### src/rtl/sec_to_hms_pkg.sv
// Shared constants and state encoding for the seconds-of-day to BCD HH:MM:SS converter.
package sec_to_hms_pkg;

  localparam int SEC_PER_HOUR = 3600;
  localparam int SEC_PER_MIN  = 60;
  localparam int SEC_PER_DAY  = 86400;
  localparam int DIGIT_W      = 4;
  localparam int REM_W        = 17;

  typedef enum logic [2:0] {
    ST_IDLE = 3'd0,
    ST_HOUR = 3'd1,
    ST_MIN  = 3'd2,
    ST_SEC  = 3'd3,
    ST_DONE = 3'd4,
    ST_ERR  = 3'd5
  } state_t;

endpackage

### src/rtl/sec_to_hms_bcd2_inc.sv
// Two-digit packed BCD counter with synchronous clear and increment enable.
module bcd2_inc
  import sec_to_hms_pkg::*;
(
  input  logic                   clk,
  input  logic                   rst,
  input  logic                   clr,
  input  logic                   inc,
  output logic [2*DIGIT_W-1:0]   value
);

  // Units roll 9 -> 0 and carry into tens; clear wins over increment.
  always_ff @(posedge clk) begin
    if (rst) begin
      value <= 8'h00;
    end else if (clr) begin
      value <= 8'h00;
    end else if (inc) begin
      if (value[3:0] == 4'd9) begin
        value <= {value[7:4] + 4'd1, 4'd0};
      end else begin
        value <= {value[7:4], value[3:0] + 4'd1};
      end
    end
  end

endmodule

### src/rtl/sec_to_hms.sv
// Converts a seconds-of-day value into packed BCD hours/minutes/seconds by repeated subtraction.
module sec_to_hms #(
  parameter int IN_WIDTH    = 32,
  parameter int SEC_PER_DAY = sec_to_hms_pkg::SEC_PER_DAY
) (
  input  logic                clk,
  input  logic                rst,
  input  logic                start,
  input  logic [IN_WIDTH-1:0] sec_in,
  output logic                busy,
  output logic                done,
  output logic                err,
  output logic [7:0]          hh_bcd,
  output logic [7:0]          mm_bcd,
  output logic [7:0]          ss_bcd
);

  import sec_to_hms_pkg::*;

  state_t             state_r;
  logic [REM_W-1:0]   rem_r;
  logic [DIGIT_W-1:0] sec_tens_r;
  logic [7:0]         hour_s;
  logic [7:0]         min_s;
  logic               in_range_s;
  logic               accept_s;
  logic               hour_step_s;
  logic               min_step_s;

  // Range check uses the full-width input, before truncation to the remainder width.
  assign in_range_s  = (sec_in < IN_WIDTH'(SEC_PER_DAY));
  assign accept_s    = (state_r == ST_IDLE) && start;
  assign hour_step_s = (state_r == ST_HOUR) && (rem_r >= REM_W'(SEC_PER_HOUR));
  assign min_step_s  = (state_r == ST_MIN)  && (rem_r >= REM_W'(SEC_PER_MIN));

  bcd2_inc u_hour (
    .clk   (clk),
    .rst   (rst),
    .clr   (accept_s && in_range_s),
    .inc   (hour_step_s),
    .value (hour_s)
  );

  bcd2_inc u_min (
    .clk   (clk),
    .rst   (rst),
    .clr   (accept_s && in_range_s),
    .inc   (min_step_s),
    .value (min_s)
  );

  // Conversion FSM; results and done are registered on leaving SEC/ERR so they are live in the DONE cycle.
  always_ff @(posedge clk) begin
    if (rst) begin
      state_r    <= ST_IDLE;
      rem_r      <= 17'd0;
      sec_tens_r <= 4'd0;
      busy       <= 1'b0;
      done       <= 1'b0;
      err        <= 1'b0;
      hh_bcd     <= 8'h00;
      mm_bcd     <= 8'h00;
      ss_bcd     <= 8'h00;
    end else begin
      case (state_r)
        ST_IDLE: begin
          done <= 1'b0;
          if (start) begin
            busy <= 1'b1;
            if (in_range_s) begin
              rem_r      <= sec_in[REM_W-1:0];
              sec_tens_r <= 4'd0;
              state_r    <= ST_HOUR;
            end else begin
              state_r <= ST_ERR;
            end
          end
        end
        ST_HOUR: begin
          if (hour_step_s) begin
            rem_r <= rem_r - REM_W'(SEC_PER_HOUR);
          end else begin
            state_r <= ST_MIN;
          end
        end
        ST_MIN: begin
          if (min_step_s) begin
            rem_r <= rem_r - REM_W'(SEC_PER_MIN);
          end else begin
            state_r <= ST_SEC;
          end
        end
        ST_SEC: begin
          if (rem_r >= 17'd10) begin
            rem_r      <= rem_r - 17'd10;
            sec_tens_r <= sec_tens_r + 4'd1;
          end else begin
            hh_bcd  <= hour_s;
            mm_bcd  <= min_s;
            ss_bcd  <= {sec_tens_r, rem_r[3:0]};
            err     <= 1'b0;
            done    <= 1'b1;
            state_r <= ST_DONE;
          end
        end
        ST_ERR: begin
          err     <= 1'b1;
          done    <= 1'b1;
          state_r <= ST_DONE;
        end
        ST_DONE: begin
          done    <= 1'b0;
          busy    <= 1'b0;
          state_r <= ST_IDLE;
        end
        default: begin
          done    <= 1'b0;
          busy    <= 1'b0;
          state_r <= ST_IDLE;
        end
      endcase
    end
  end

endmodule
### config.mk
export PLATFORM = asap7
export DESIGN_NAME = sec_to_hms
export DESIGN_NICKNAME = d
export VERILOG_FILES = /design/src/rtl/sec_to_hms_pkg.sv /design/src/rtl/sec_to_hms_bcd2_inc.sv /design/src/rtl/sec_to_hms.sv
export SDC_FILE = /design/constraint.sdc
export NUM_CORES = 1
export LEC_CHECK = 0
export ABC_AREA = 0
export ABC_CLOCK_PERIOD_IN_PS = 900
export BUFFER_PORTS_ARGS = -buffer_cell BUFx2_ASAP7_75t_R
export CORE_MARGIN = 1
export CORE_UTILIZATION = 64
export CORNER = WC
export CTS_CLUSTER_SIZE = 24
export DETAILED_ROUTE_END_ITERATION = 6
export PLACE_DENSITY = 0.95
export SLEW_MARGIN = 0
export SYNTH_ARGS = -nofsm -noshare
export SYNTH_HDL_FRONTEND = slang
export SYNTH_SLANG_ARGS = --single-unit
export TNS_END_PERCENT = 10
### constraint.sdc
# times in ps, capacitances in fF
create_clock -name clk -period 900 [get_ports clk]
set_input_delay 135 -clock clk [delete_from_list [all_inputs] [get_ports clk]]
set_output_delay 135 -clock clk [all_outputs]
set_load 1 [all_outputs]
---- After elaboration in Yosys (flattened, before gate mapping) ----
Cells that the tools add are included.
storage, ports and cells
  register bits after elaboration ......... 67
  latch bits .............................. 0
  memory bits (writable) .................. 0
  bits in read-only memories .............. 0
  memories kept ........................... 0
  logic and storage cells ................. 86
  output and inout port bits .............. 27
cells by class
  add/sub/neg operators ................... 8
  multiply operators ...................... 0
  magnitude comparators ................... 4
  shift-type cells ........................ 0
  multiplexer cells ....................... 24
  bitwise gates (word level) .............. 3
  divide/modulo/power cells ............... 0
  reduce and logical (&&, ||, !) cells .... 20
  equal/unequal tests ..................... 14
operator list
  operator                  number
  $mux W17                  5
  $pmux W17 S4              1
  $lt A32 B17 Y1 const B    1
  $add A4 B1 Y4 const B     5
  $mux W4                   5
  $ge A17 B12 Y1 const B    1
  $ge A17 B4 Y1 const B     1
  $ge A17 B6 Y1 const B     1
  $sub A17 B12 Y17 const B  1
  $sub A17 B4 Y17 const B   1
  $sub A17 B6 Y17 const B   1
  $ne A2 B2 Y1 const B      8
  $mux W3                   5
  $pmux W3 S5               1
  $reduce_and A2 Y1         6
  $eq A4 B4 Y1 const B      2
  $pmux W4 S2               1
  $reduce_and A4 Y1         2
  $eq A3 B2 Y1 const B      2
  $reduce_and A6 Y1         1
  $logic_and A1 B1 Y1       4
  $pmux W1 S2               2
  $reduce_bool A2 Y1        2
  $reduce_bool A4 Y1        1
  8 further kinds           13

---- Logic depth before layout (Yosys ltp) ----
Gate-level depths: netlist (run 1).
  depth in word-level cells ............... 4
  mapped depth ............................ 11
  depth with buffers taken out ............ 6

---- Cells and area by module ----
From an unflattened synthesis (run 1), not the netlist that was laid out.
second synthesis, totals
  cells, all modules ...................... 565
  area total of the unflattened synthesis .. 67.024 µm²
by module, submodules not included
  module      seq. area each (µm²)  cells an instance  times used  area each (µm²)
  sec_to_hms  14.872                473                1           55.419
  bcd2_inc    2.333                 46                 2           5.803

---- Worst setup path before layout (run 1) ----
Ideal clock, no wire load.
  kind .................................... reg2reg
  start ................................... reg rem_r[4]
  end ..................................... reg rem_r[14]
  clock period less this slack ............ 515.1 ps
  cell stages (with the launch flop) ...... 10
  data arrival time ....................... 488.2 ps
  setup slack ............................. 384.9 ps
  cells stage by stage .................... DFFHQNx1 BUFx3 OR4x1 AND4x1 AO21x1 OR4x2 BUFx6f NAND2x1 OA211x2 BUFx6f
on the way
  word-level cells in the longest chain between the ends .. 4
RTL lines
  element                                                 RTL line                            RTL
  from (decl)                                             sec_to_hms.sv:21                    logic [REM_W-1:0] rem_r;
  from (signal assigned)                                  sec_to_hms.sv:71                    rem_r <= sec_in[REM_W-1:0];
  from (signal assigned)                                  sec_to_hms.sv:81                    rem_r <= rem_r - REM_W'(SEC_PER_HOUR);
  from (signal assigned)                                  sec_to_hms.sv:88                    rem_r <= rem_r - REM_W'(SEC_PER_MIN);
  $ge A17 B6 Y1 / $ge A17 B12 Y1 (equally long branches)  sec_to_hms.sv:34, sec_to_hms.sv:33
  $logic_and A1 B1 Y1, on equally long branches           sec_to_hms.sv:34, sec_to_hms.sv:33
  $ne A2 B2 Y1 (no line)                                  n/a
  $reduce_and A6 Y1 (no line)                             n/a
Several ways; a longest one is shown, not always the timed one. The select of a mux whose other input is x is not followed.
A chain may end at the register's enable or synchronous reset.

---- Worst setup path in the final report (run 1) ----
  start ................................... reg state_r[0]
  end ..................................... reg rem_r[9]
on the way
  word-level cells in the longest chain between the ends .. 4
RTL lines
  element                                              RTL line                                              RTL
  from (decl)                                          sec_to_hms.sv:20                                      state_t state_r;
  from (signal assigned)                               sec_to_hms.sv:55                                      state_r <= ST_IDLE;
  from (signal assigned)                               sec_to_hms.sv:73                                      state_r <= ST_HOUR;
  from (signal assigned)                               sec_to_hms.sv:75                                      state_r <= ST_ERR;
  $eq A3 B2 Y1 / $eq A3 B1 Y1 (equally long branches)  sec_to_hms.sv:34, sec_to_hms.sv:65, sec_to_hms.sv:33
  $logic_and A1 B1 Y1, on equally long branches        sec_to_hms.sv:34, sec_to_hms.sv:33
  $ne A2 B2 Y1 (no line)                               n/a
  $reduce_and A6 Y1 (no line)                          n/a
Several ways; a longest one is shown, not always the timed one.

==> results.yml, run 1 <==
finish:
  num_antenna_cells: 0
  area_growth_pct: 2.95
  final_cell_mix: "BUFx2, DFFHQNx1, INVx1"
  stdcell_area_um2: 66.3
  fin_nets: 567
  drive_gt1_share_pct: 34.3
  final_common_cell: "BUFx2"
cts:
  ctsResizeCount: 0
  holdBufCountCts: 0
  numCtsBuffers: 9
  clkSinkCount: 67
  clock_latency_ps: 101
  htree_levels: 3
  clock_tree.buffer_depth: 2
  cts_tree: "done"
  clk_pin_slew_ps: 60
  cts_setup_buffers: 0
  root_buffer: "BUFx2"
detailed_routing:
  post_drt_via_cell_ratio: 7.72
  m2_length_um: 426
  wl_per_cell_um: 1.99
  wl_m4_um: 179
  drtIter0Drc: 160
  detail-route-antenna-nets: 0
  vias: 4703
  wl_m3_um: 567
  firstDrtPassIters: 4
  drc: 0
  drt_wl_total_um: 1210
global_route:
  first_global_vias: 4232
  grt_overflow: 0
  grtUsageTotal_pct: 10.1
  grt_pass1_wl_um: 1950
  grt_max_degree: 29
floorplan:
  core_um2: 97.1
  ioPinCount: 62
  dieArea_um2: 145
  die_w_um: 12.0
  fp.dieH_um: 12.0
  row_count: 36
  initial_core_util_pct: 66.3
critical_path:
  crit_type: "reg -> reg"
  rr_worst_depth: 6
  end_kind: "register"
  startpoint_type: "register"
  crit_fanout: 27
  cp-startpoint: "state_r[0]$_SDFFE_PP0P_"
  r2r_slack_ps: 156
  reg2reg_to: "rem_r[9]$_SDFFE_PP0P_"
  cp_data_arrival_time_ps: 821
  worstPathRequired_ps: 977
  reg2reg_from: "state_r[0]$_SDFFE_PP0P_"
run:
  maxCapViolations: 0
sta:
  finalCritPeriodShare_pct: 82.7
  worst_slew_pin_slew_ps: 213
  skew_ps: 11.1
  finalCriticalPeriod_ps: 744
  relSlewSlack_pct: 33.4
  hold_viol_final: 0
  maxSlewViolCount: 0
  fmax_ghz: 1.34
  setup_viol: 0
  tns_ps: 0
  rsz0062_at_grt: "false"
hold_path:
  min_path_type: "in -> reg"
  hp-start: "sec_in[16]"
  min_to: "rem_r[16]$_SDFFE_PP0P_"
  min_path_cells: 3
yosys:
  synth_fp_nets: 567
  synth.ff_latch_count: 67
  ys_warn_count: 1
  synth_flop_cell: "DFFHQNx1"
  ys_seq_area_share_pct: 30.4
  syn_area_per_cell_um2: 0.121
  netlist_area_um2: 64.4
  synth.distinct_cells: 38
  synth_cells: 532
  synthArstFlopShare_pct: 0
placement:
  dpl_cell_area_um2: 64.6
  io_buffers: 61
  gp_congestion: 0.566
  dp.final_hpwl_um: 890
pwr:
  ir_worst_vdd_mv: 2.46
  p_per_area_nw_per_um2: 5720
  p_leak_nw: 833
status:
  status: "finished clean"
## cell usage after synthesis, types with 7 or more instances
| cell type | n | area share (%) |
|---|---|---|
| OA21x2 | 20 | 3.2 |
| OA211x2 | 36 | 6.5 |
| OR4x1 | 10 | 1.6 |
| NOR2x1 | 13 | 1.8 |
| AOI21x1 | 19 | 3.4 |
| XNOR2x2 | 13 | 3.2 |
| BUFx3 | 7 | 0.95 |
| DFFHQNx1 | 67 | 30 |
| NAND2x1 | 46 | 6.3 |
| AND2x2 | 18 | 2.4 |
| AO21x1 | 33 | 4.5 |
| AND4x1 | 12 | 1.9 |
| AND3x1 | 30 | 4.1 |
| AO32x1 | 11 | 2.0 |
| BUFx6f | 13 | 2.9 |
| AO221x1 | 8 | 1.8 |
| OR3x1 | 22 | 3.0 |
| BUFx2 | 54 | 6.1 |
| OAI21x1 | 9 | 1.6 |
| INVx1 | 57 | 3.9 |
## power by group
part / switching (mW) / internal (mW) / leakage (nW)
combinational: 0.107 / 0.105 / 634
clock: 0.0264 / 0.0210 / 27.2
sequential: 0.0256 / 0.0924 / 172
total: 0.159 / 0.219 / 833
## layer usage
layer / global-route usage [%] / vias to the layer above / share of wire (%)
M7: 0 / - / 0
M6: 0 / 2 / 0
M5: 3.45 / 2 / 2.8
M4: 3.10 / 43 / 15
M3: 19.5 / 412 / 47
M2: 23.3 / 2410 / 35
M1: - / 1834 / -
## metrics by stage
step                      power [mW]  utilization, %  setup slack (ps)  hold WS (ps)  cells
after floorplan                0.338               -               385          94.5    532
after global placement         0.326            66.5               209           101    593
after detailed placement       0.331            66.5               188          99.1    593
after CTS                      0.376            68.2               175          71.7    609
after global routing           0.390            68.2               146          67.5    609
final                          0.379            68.2               156          71.7    609
## logic make-up (layout without fill, tap and decap cells)
kind of cell	after synthesis	in the layout	share of synthesized area, %
XOR/XNOR	16	16	4.01
flip-flops	67	67	30.4
AO/OA/AOI/OAI	151	151	27.2
buffers and inverters	131	136	13.9
AND/OR/NAND/NOR	167	167	24.5
## flip-flops by register name, summed over array words and instances (netlist names)
register / flops
u_hour.value: 8
busy: 1
hh_bcd: 8
done: 1
state_r: 3
sec_tens_r: 4
mm_bcd: 8
u_min.value: 8
ss_bcd: 8
err: 1
rem_r: 17
## worst max-delay path, cell delays in order, from the launching register on
cell      delay (ps)
DFFHQNx1         159
INVx1            102
AND3x1            88
NAND3x2          119
AND4x1           151
OA21x2            60
OA21x2            32
## how the worst max path moves through the flow
stage,cells after the start,slack [ps],endpoint
finish,6,156,rem_r[9]$_SDFFE_PP0P_
global route,6,146,rem_r[7]$_SDFFE_PP0P_
CTS,6,175,rem_r[9]$_SDFFE_PP0P_
detailed placement,6,188,rem_r[9]$_SDFFE_PP0P_
global placement,6,209,rem_r[9]$_SDFFE_PP0P_
floorplan,9,385,rem_r[14]$_SDFFE_PP0P_
## layout make-up
type | instances | area (um2)
Clock buffer | 12 | 1.28
Clock inverter | 4 | 0.365
Fill cell | 464 | 30.9
Inverter | 57 | 2.49
Multi-Input combinational cell | 334 | 35.9
Sequential cell | 67 | 19.5
Tap cell | 72 | 2.10
Timing Repair Buffer | 63 | 4.59
(Power assumes the default switching activity.)
==> inputs of run 2 (changes only) <==
--- a/config.mk
+++ b/config.mk
@@ -5,15 +5,15 @@
 export SDC_FILE = /design/constraint.sdc
 export NUM_CORES = 1
 export LEC_CHECK = 0
-export ABC_AREA = 0
-export ABC_CLOCK_PERIOD_IN_PS = 900
+export ABC_AREA = 1
+export ABC_CLOCK_PERIOD_IN_PS = 750
 export BUFFER_PORTS_ARGS = -buffer_cell BUFx2_ASAP7_75t_R
 export CORE_MARGIN = 1
-export CORE_UTILIZATION = 64
+export CORE_UTILIZATION = 60
 export CORNER = WC
 export CTS_CLUSTER_SIZE = 24
 export DETAILED_ROUTE_END_ITERATION = 6
-export PLACE_DENSITY = 0.95
+export PLACE_DENSITY = 0.92
 export SLEW_MARGIN = 0
 export SYNTH_ARGS = -nofsm -noshare
 export SYNTH_HDL_FRONTEND = slang
==> constraint.sdc (replaced) <==
# times in ps, capacitances in fF
create_clock -name clk -period 750 [get_ports clk]
set_input_delay 112.5 -clock clk [delete_from_list [all_inputs] [get_ports clk]]
set_output_delay 112.5 -clock clk [all_outputs]
set_load 1 [all_outputs]
==> run 2 against run 1 <==
Clock-buffer cell count grew 2; critical endpoint is now rem_r[11]$_SDFFE_PP0P_; flip-flop and latch count is the same; first-iteration DRC count fell by 31%; design area increased by 18%; synthesized cell count up 20%; via count is 11% higher; maximum frequency rose by 30%; total power increased by 50%.
==> results.yml, run 2 <==
floorplan:
  fp.dieH_um: 13.1
  core_um2: 119
  row_count: 40
  dieArea_um2: 170
  die_w_um: 13.1
  ioPinCount: 62
  initial_core_util_pct: 61.6
global_route:
  grtUsageTotal_pct: 10.4
  grt_pass1_wl_um: 2310
  first_global_vias: 5019
  grt_overflow: 0
  grt_max_degree: 29
yosys:
  yosys.area.top_type: "DFFHQNx1"
  yosysMostFrequentCell: "NAND2x1"
  ys_seq_area_share_pct: 26.7
  syn_area_per_cell_um2: 0.115
  synth.ff_latch_count: 67
  post-synth-top-area-fraction_pct: 26.7
  synthArstFlopShare_pct: 0
  synth.distinct_cells: 35
  netlist_area_um2: 73.3
  synthTopCellsByArea: "DFFHQNx1, NAND2x1, NOR2x1"
  ys_top_cells_by_count: "NAND2x1, INVx1, DFFHQNx1, NOR2x1, OAI21x1"
  synth_cells: 637
  ys_warn_count: 1
  synth_flop_cell: "DFFHQNx1"
  synth_fp_nets: 672
pwr:
  p_leak_nw: 973
  ir_worst_vdd_mv: 4.40
  p_per_area_nw_per_um2: 7240
sta:
  tns_ps: 0
  maxSlewViolCount: 0
  finalCritPeriodShare_pct: 76.6
  worst_slew_pin_slew_ps: 262
  relSlewSlack_pct: 18.1
  hold_viol_final: 0
  finalCriticalPeriod_ps: 574
  skew_ps: 7.44
  setup_viol: 0
  fmax_ghz: 1.74
  rsz0062_at_grt: "false"
cts:
  htree_levels: 3
  holdBufCountCts: 0
  clock_tree.buffer_depth: 2
  cts_setup_buffers: 0
  numCtsBuffers: 9
  clock_latency_ps: 93
  root_buffer: "BUFx4"
  cts_tree: "done"
  clkSinkCount: 67
  ctsResizeCount: 0
  clk_pin_slew_ps: 35
hold_path:
  min_path_type: "in -> reg"
  hp-start: "sec_in[0]"
critical_path:
  crit_type: "reg -> reg"
  cp_slowest_stage_delay_ps: 120
  worstPathRequired_ps: 822
  cp_data_arrival_time_ps: 646
  crit_fanout: 25
  crit_path_cell_trace: "INVx1 -> NAND2x1 -> NOR2x2 -> AOI22x1 -> NAND3x2 -> NOR2x1 -> NOR2x1"
  reg2reg_from: "state_r[0]$_SDFFE_PP0P_"
  cp-startpoint: "state_r[0]$_SDFFE_PP0P_"
  startpoint_type: "register"
  end_kind: "register"
  critPathSlowestCell: "NAND3x2"
  crit_top_cell: "NOR2x1"
finish:
  stdcell_area_um2: 78.4
  num_antenna_cells: 0
  final_cell_mix: "NAND2x1, INVx1, DFFHQNx1"
  fin_nets: 700
  top_register: "rem_r"
  largest_reg_flops: 17
  area_growth_pct: 6.96
  drive_gt1_share_pct: 29.0
  fin_cells: 750
  final_common_cell: "NAND2x1"
detailed_routing:
  detail-route-antenna-nets: 0
  drc: 0
  vias: 5234
  wl_per_cell_um: 1.84
  drtIter0Drc: 111
  post_drt_via_cell_ratio: 6.98
  drt_wl_total_um: 1380
  firstDrtPassIters: 6
placement:
  place_inst: 734
  gp_congestion: 0.574
  dp.final_hpwl_um: 1070
  io_buffers: 61
  dpl_cell_area_um2: 76.0
status:
  status: "finished clean"
run:
  maxCapViolations: 0
run 2: path summary, 6_finish.rpt:
path	slack, ps	depth (start not counted)	to
min reg2reg	80	1	rem_r[0]$_SDFFE_PP0P_
min	61	3	rem_r[0]$_SDFFE_PP0P_
max	176	7	rem_r[11]$_SDFFE_PP0P_
max reg2reg	176	7	rem_r[11]$_SDFFE_PP0P_
run 2: critical path: cells and delay by family (launching register included):
| kind | cells | cell delay [ps] |
|---|---|---|
| and+or+nand+nor | 5 | 325 |
| DFF | 1 | 110 |
| AOI/OAI and AO/OA | 1 | 59 |
| buffers and inverters | 1 | 45 |
run 2: metal layers:
layer  global-route usage [%]  vias to the layer above  wire length (um)
M5                       2.95                        2                37
M2                       23.2                     2751               488
M3                       21.6                      343               697
M1                          -                     2093                 -
M6                          0                        0                 0
M7                          0                        -                 0
M4                       2.60                       45               154
run 2: power breakdown:
| group | switching (mW) | total (mW) | leakage (nW) | internal (mW) |
|---|---|---|---|---|
| logic | 0.223 | 0.348 | 755 | 0.124 |
| clock network | 0.0323 | 0.0796 | 46.2 | 0.0472 |
| registers | 0.0283 | 0.140 | 172 | 0.112 |
run 2: layout make-up:
| class | count | area, um2 |
|---|---|---|
| inverter | 95 | 4.32 |
| clock inverter | 2 | 0.204 |
| multi-input combinational | 426 | 45.0 |
| clock buffer | 14 | 2.23 |
| timing repair buffer | 66 | 4.81 |
| fill | 581 | 40.6 |
| tap | 80 | 2.33 |
| sequential | 67 | 19.5 |
run 2: kinds of logic after synthesis:
| kind of cell | synth area share [%] |
|---|---|
| xor+xnor | 2.19 |
| compound gates | 22.9 |
| buf+inv | 12.0 |
| flops | 26.7 |
| simple gates | 36.3 |
run 2: per-stage QoR:
stage	setup slack, ps	hold slack, ps	utilization, %	power, mW
6_report	176	61.4	65.9	0.568
5_1_grt	152	56.8	65.9	0.589
4_1_cts	186	58.8	65.9	0.566
3_5_place_dp	192	78.1	63.8	0.488
3_3_place_gp	206	78.6	63.8	0.481
2_1_floorplan	298	75.2	-	0.468
==> inputs of run 3 (changes only) <==
--- a/config.mk
+++ b/config.mk
@@ -5,15 +5,15 @@
 export SDC_FILE = /design/constraint.sdc
 export NUM_CORES = 1
 export LEC_CHECK = 0
-export ABC_AREA = 1
-export ABC_CLOCK_PERIOD_IN_PS = 750
+export ABC_AREA = 0
+export ABC_CLOCK_PERIOD_IN_PS = 500
 export BUFFER_PORTS_ARGS = -buffer_cell BUFx2_ASAP7_75t_R
 export CORE_MARGIN = 1
-export CORE_UTILIZATION = 60
+export CORE_UTILIZATION = 53
 export CORNER = WC
 export CTS_CLUSTER_SIZE = 24
 export DETAILED_ROUTE_END_ITERATION = 6
-export PLACE_DENSITY = 0.92
+export PLACE_DENSITY = 0.87
 export SLEW_MARGIN = 0
 export SYNTH_ARGS = -nofsm -noshare
 export SYNTH_HDL_FRONTEND = slang
==> constraint.sdc (replaced) <==
# times in ps, capacitances in fF
create_clock -name clk -period 500 [get_ports clk]
set_input_delay 75 -clock clk [delete_from_list [all_inputs] [get_ports clk]]
set_output_delay 75 -clock clk [all_outputs]
set_load 1 [all_outputs]
==> run 3 against run 2 <==
Utilization down 6.1 points; wire length decreased by 0.44%; critical endpoint is now u_min.value[7]$_SDFFE_PP0P_; total power up 36%; sequential power increased by 37%; register-to-register slack worse by 170 ps.
==> results.yml, run 3 (same netlist as run 1, synthesis figures left out) <==
placement:
  dp_slack_ps: 7.20
  dp.final_hpwl_um: 1010
  place_inst: 641
  io_buffers: 61
  gp_congestion: 0.601
finish:
  drive_gt1_share_pct: 39.9
  final_cell_mix: "BUFx2, DFFHQNx1, INVx1"
  area_growth_pct: 9.97
  fin_cells: 662
  num_antenna_cells: 0
  top_register: "rem_r"
  fin_nets: 612
  postLayoutCoreUtil_pct: 59.8
  final_common_cell: "BUFx2"
  largest_reg_flops: 17
  fillers: 563
critical_path:
  startpoint_type: "register"
  crit_type: "reg -> reg"
  cp_data_arrival_time_ps: 565
  worstPathRequired_ps: 573
  crit_fanout: 6
  rr_worst_depth: 8
  end_kind: "register"
floorplan:
  core_um2: 118
  die_w_um: 13.0
  dieArea_um2: 169
  row_count: 40
  ioPinCount: 62
  fp.dieH_um: 13.0
  initial_core_util_pct: 54.4
global_route:
  grt_busiest_layer: "M2"
  grt_use_m2_pct: 21.7
  grt_max_degree: 26
  grtUsagem3_pct: 20.2
  grtUsageTotal_pct: 9.86
  grt_overflow: 0
  first_global_vias: 4599
  globalRoutem4Util_pct: 3.11
  grt_pass1_wl_um: 2140
sta:
  finalCriticalPeriod_ps: 493
  fmax_ghz: 2.03
  relSlewSlack_pct: 46.0
  hold_viol_final: 0
  fin_ws_ps: 7.35
  worst_slew_pin_slew_ps: 173
  holdWs_ps: 22.0
  skew_ps: 8.31
  finalCritPeriodShare_pct: 98.5
  maxSlewViolCount: 0
  rsz0062_at_grt: "false"
  tns_ps: 0
  setup_viol: 0
detailed_routing:
  wl_per_cell_um: 2.07
  m2_length_um: 465
  drc: 0
  vias: 5046
  wl_m4_um: 178
  drt_wl_total_um: 1370
  detail-route-antenna-nets: 0
  post_drt_via_cell_ratio: 7.62
  firstDrtPassIters: 4
  wl_m3_um: 683
  drtIter0Drc: 146
cts:
  clk_pin_slew_ps: 37
  htree_levels: 3
  clock_tree.buffer_depth: 2
  root_buffer: "BUFx4"
  clkSinkCount: 67
  cts_tree: "done"
  numCtsBuffers: 9
  clock_latency_ps: 95
hold_path:
  min_path_cells: 3
  min_path_type: "in -> reg"
pwr:
  p_leak_nw: 922
  p_per_area_nw_per_um2: 10900
  ir_worst_vdd_mv: 5.83
status:
  status: "finished clean"
run:
  maxCapViolations: 0
-- run 3: cell count changes in the layout (fill, tap and decap cells not counted), moves of 11 or more --
cell,delta
NAND2x1,-45
OA211x2,+12
AOI21x1,-15
NOR2x1,-43
AND2x2,-13
BUFx2,+35
NAND2x2,-12
OR3x1,+14
NAND3x1,-13
XNOR2x2,+13
OAI21x1,-27
INVx1,-31
NOR2x2,-11
-- run 3: power breakdown --
part,leakage [nW],internal [mW],total [mW],switching (mW)
Clock,44.0,0.0638,0.116,0.0521
Sequential,172,0.167,0.192,0.0255
Combinational,706,0.227,0.462,0.235
-- run 3: area by class of cell --
cell class                      count  area, um2  share of cell area [%]
Multi-Input combinational cell    334       35.9                    50.7
Sequential cell                    67       19.5                    27.6
Timing Repair Buffer              108       8.15                    11.5
Inverter                           57       2.51                    3.54
Tap cell                           80       2.33                    3.30
Clock buffer                       12       1.91                    2.70
Clock inverter                      4      0.423                   0.597
-- run 3: path summary, 6_finish.rpt --
| kind | startpoint | to | slack, ps |
|---|---|---|---|
| worst max register to register | rem_r[6]$_SDFFE_PP0P_ | u_min.value[7]$_SDFFE_PP0P_ | 7 |
| worst max-delay path | rem_r[6]$_SDFFE_PP0P_ | u_min.value[7]$_SDFFE_PP0P_ | 7 |
| worst min-delay path | sec_in[16] | rem_r[16]$_SDFFE_PP0P_ | 22 |
| worst min register to register | u_hour.value[6]$_SDFFE_PP0P_ | u_hour.value[7]$_SDFFE_PP0P_ | 96 |
-- run 3: through the flow --
step	power, mW	instance area, um2
after global routing	0.789	70.8
final	0.771	70.8
after detailed placement	0.641	68.0
after floorplan	0.608	64.4
after global placement	0.632	68.0
after CTS	0.754	70.4
-- run 3: repair_timing --
action	CTS	global route
resized for setup	0	3
hold buffers	0	0
endpoints found under the setup margin	0	40
setup buffers	0	5
-- run 3: worst max-delay path, cell delays in order (launching register included) --
cell      delay, ps
DFFHQNx1        109
BUFx2            54
AND2x2           39
AND4x2           31
BUFx6f           30
OR4x1            77
OR3x1            58
XNOR2x2          46
AND2x2           27
-- run 3: layer usage --
metal	vias up	part of all wire (%)
M4	58	13
M3	417	50
M1	1925	-
M2	2646	34
M5	0	3.4
M6	0	0
M7	-	0
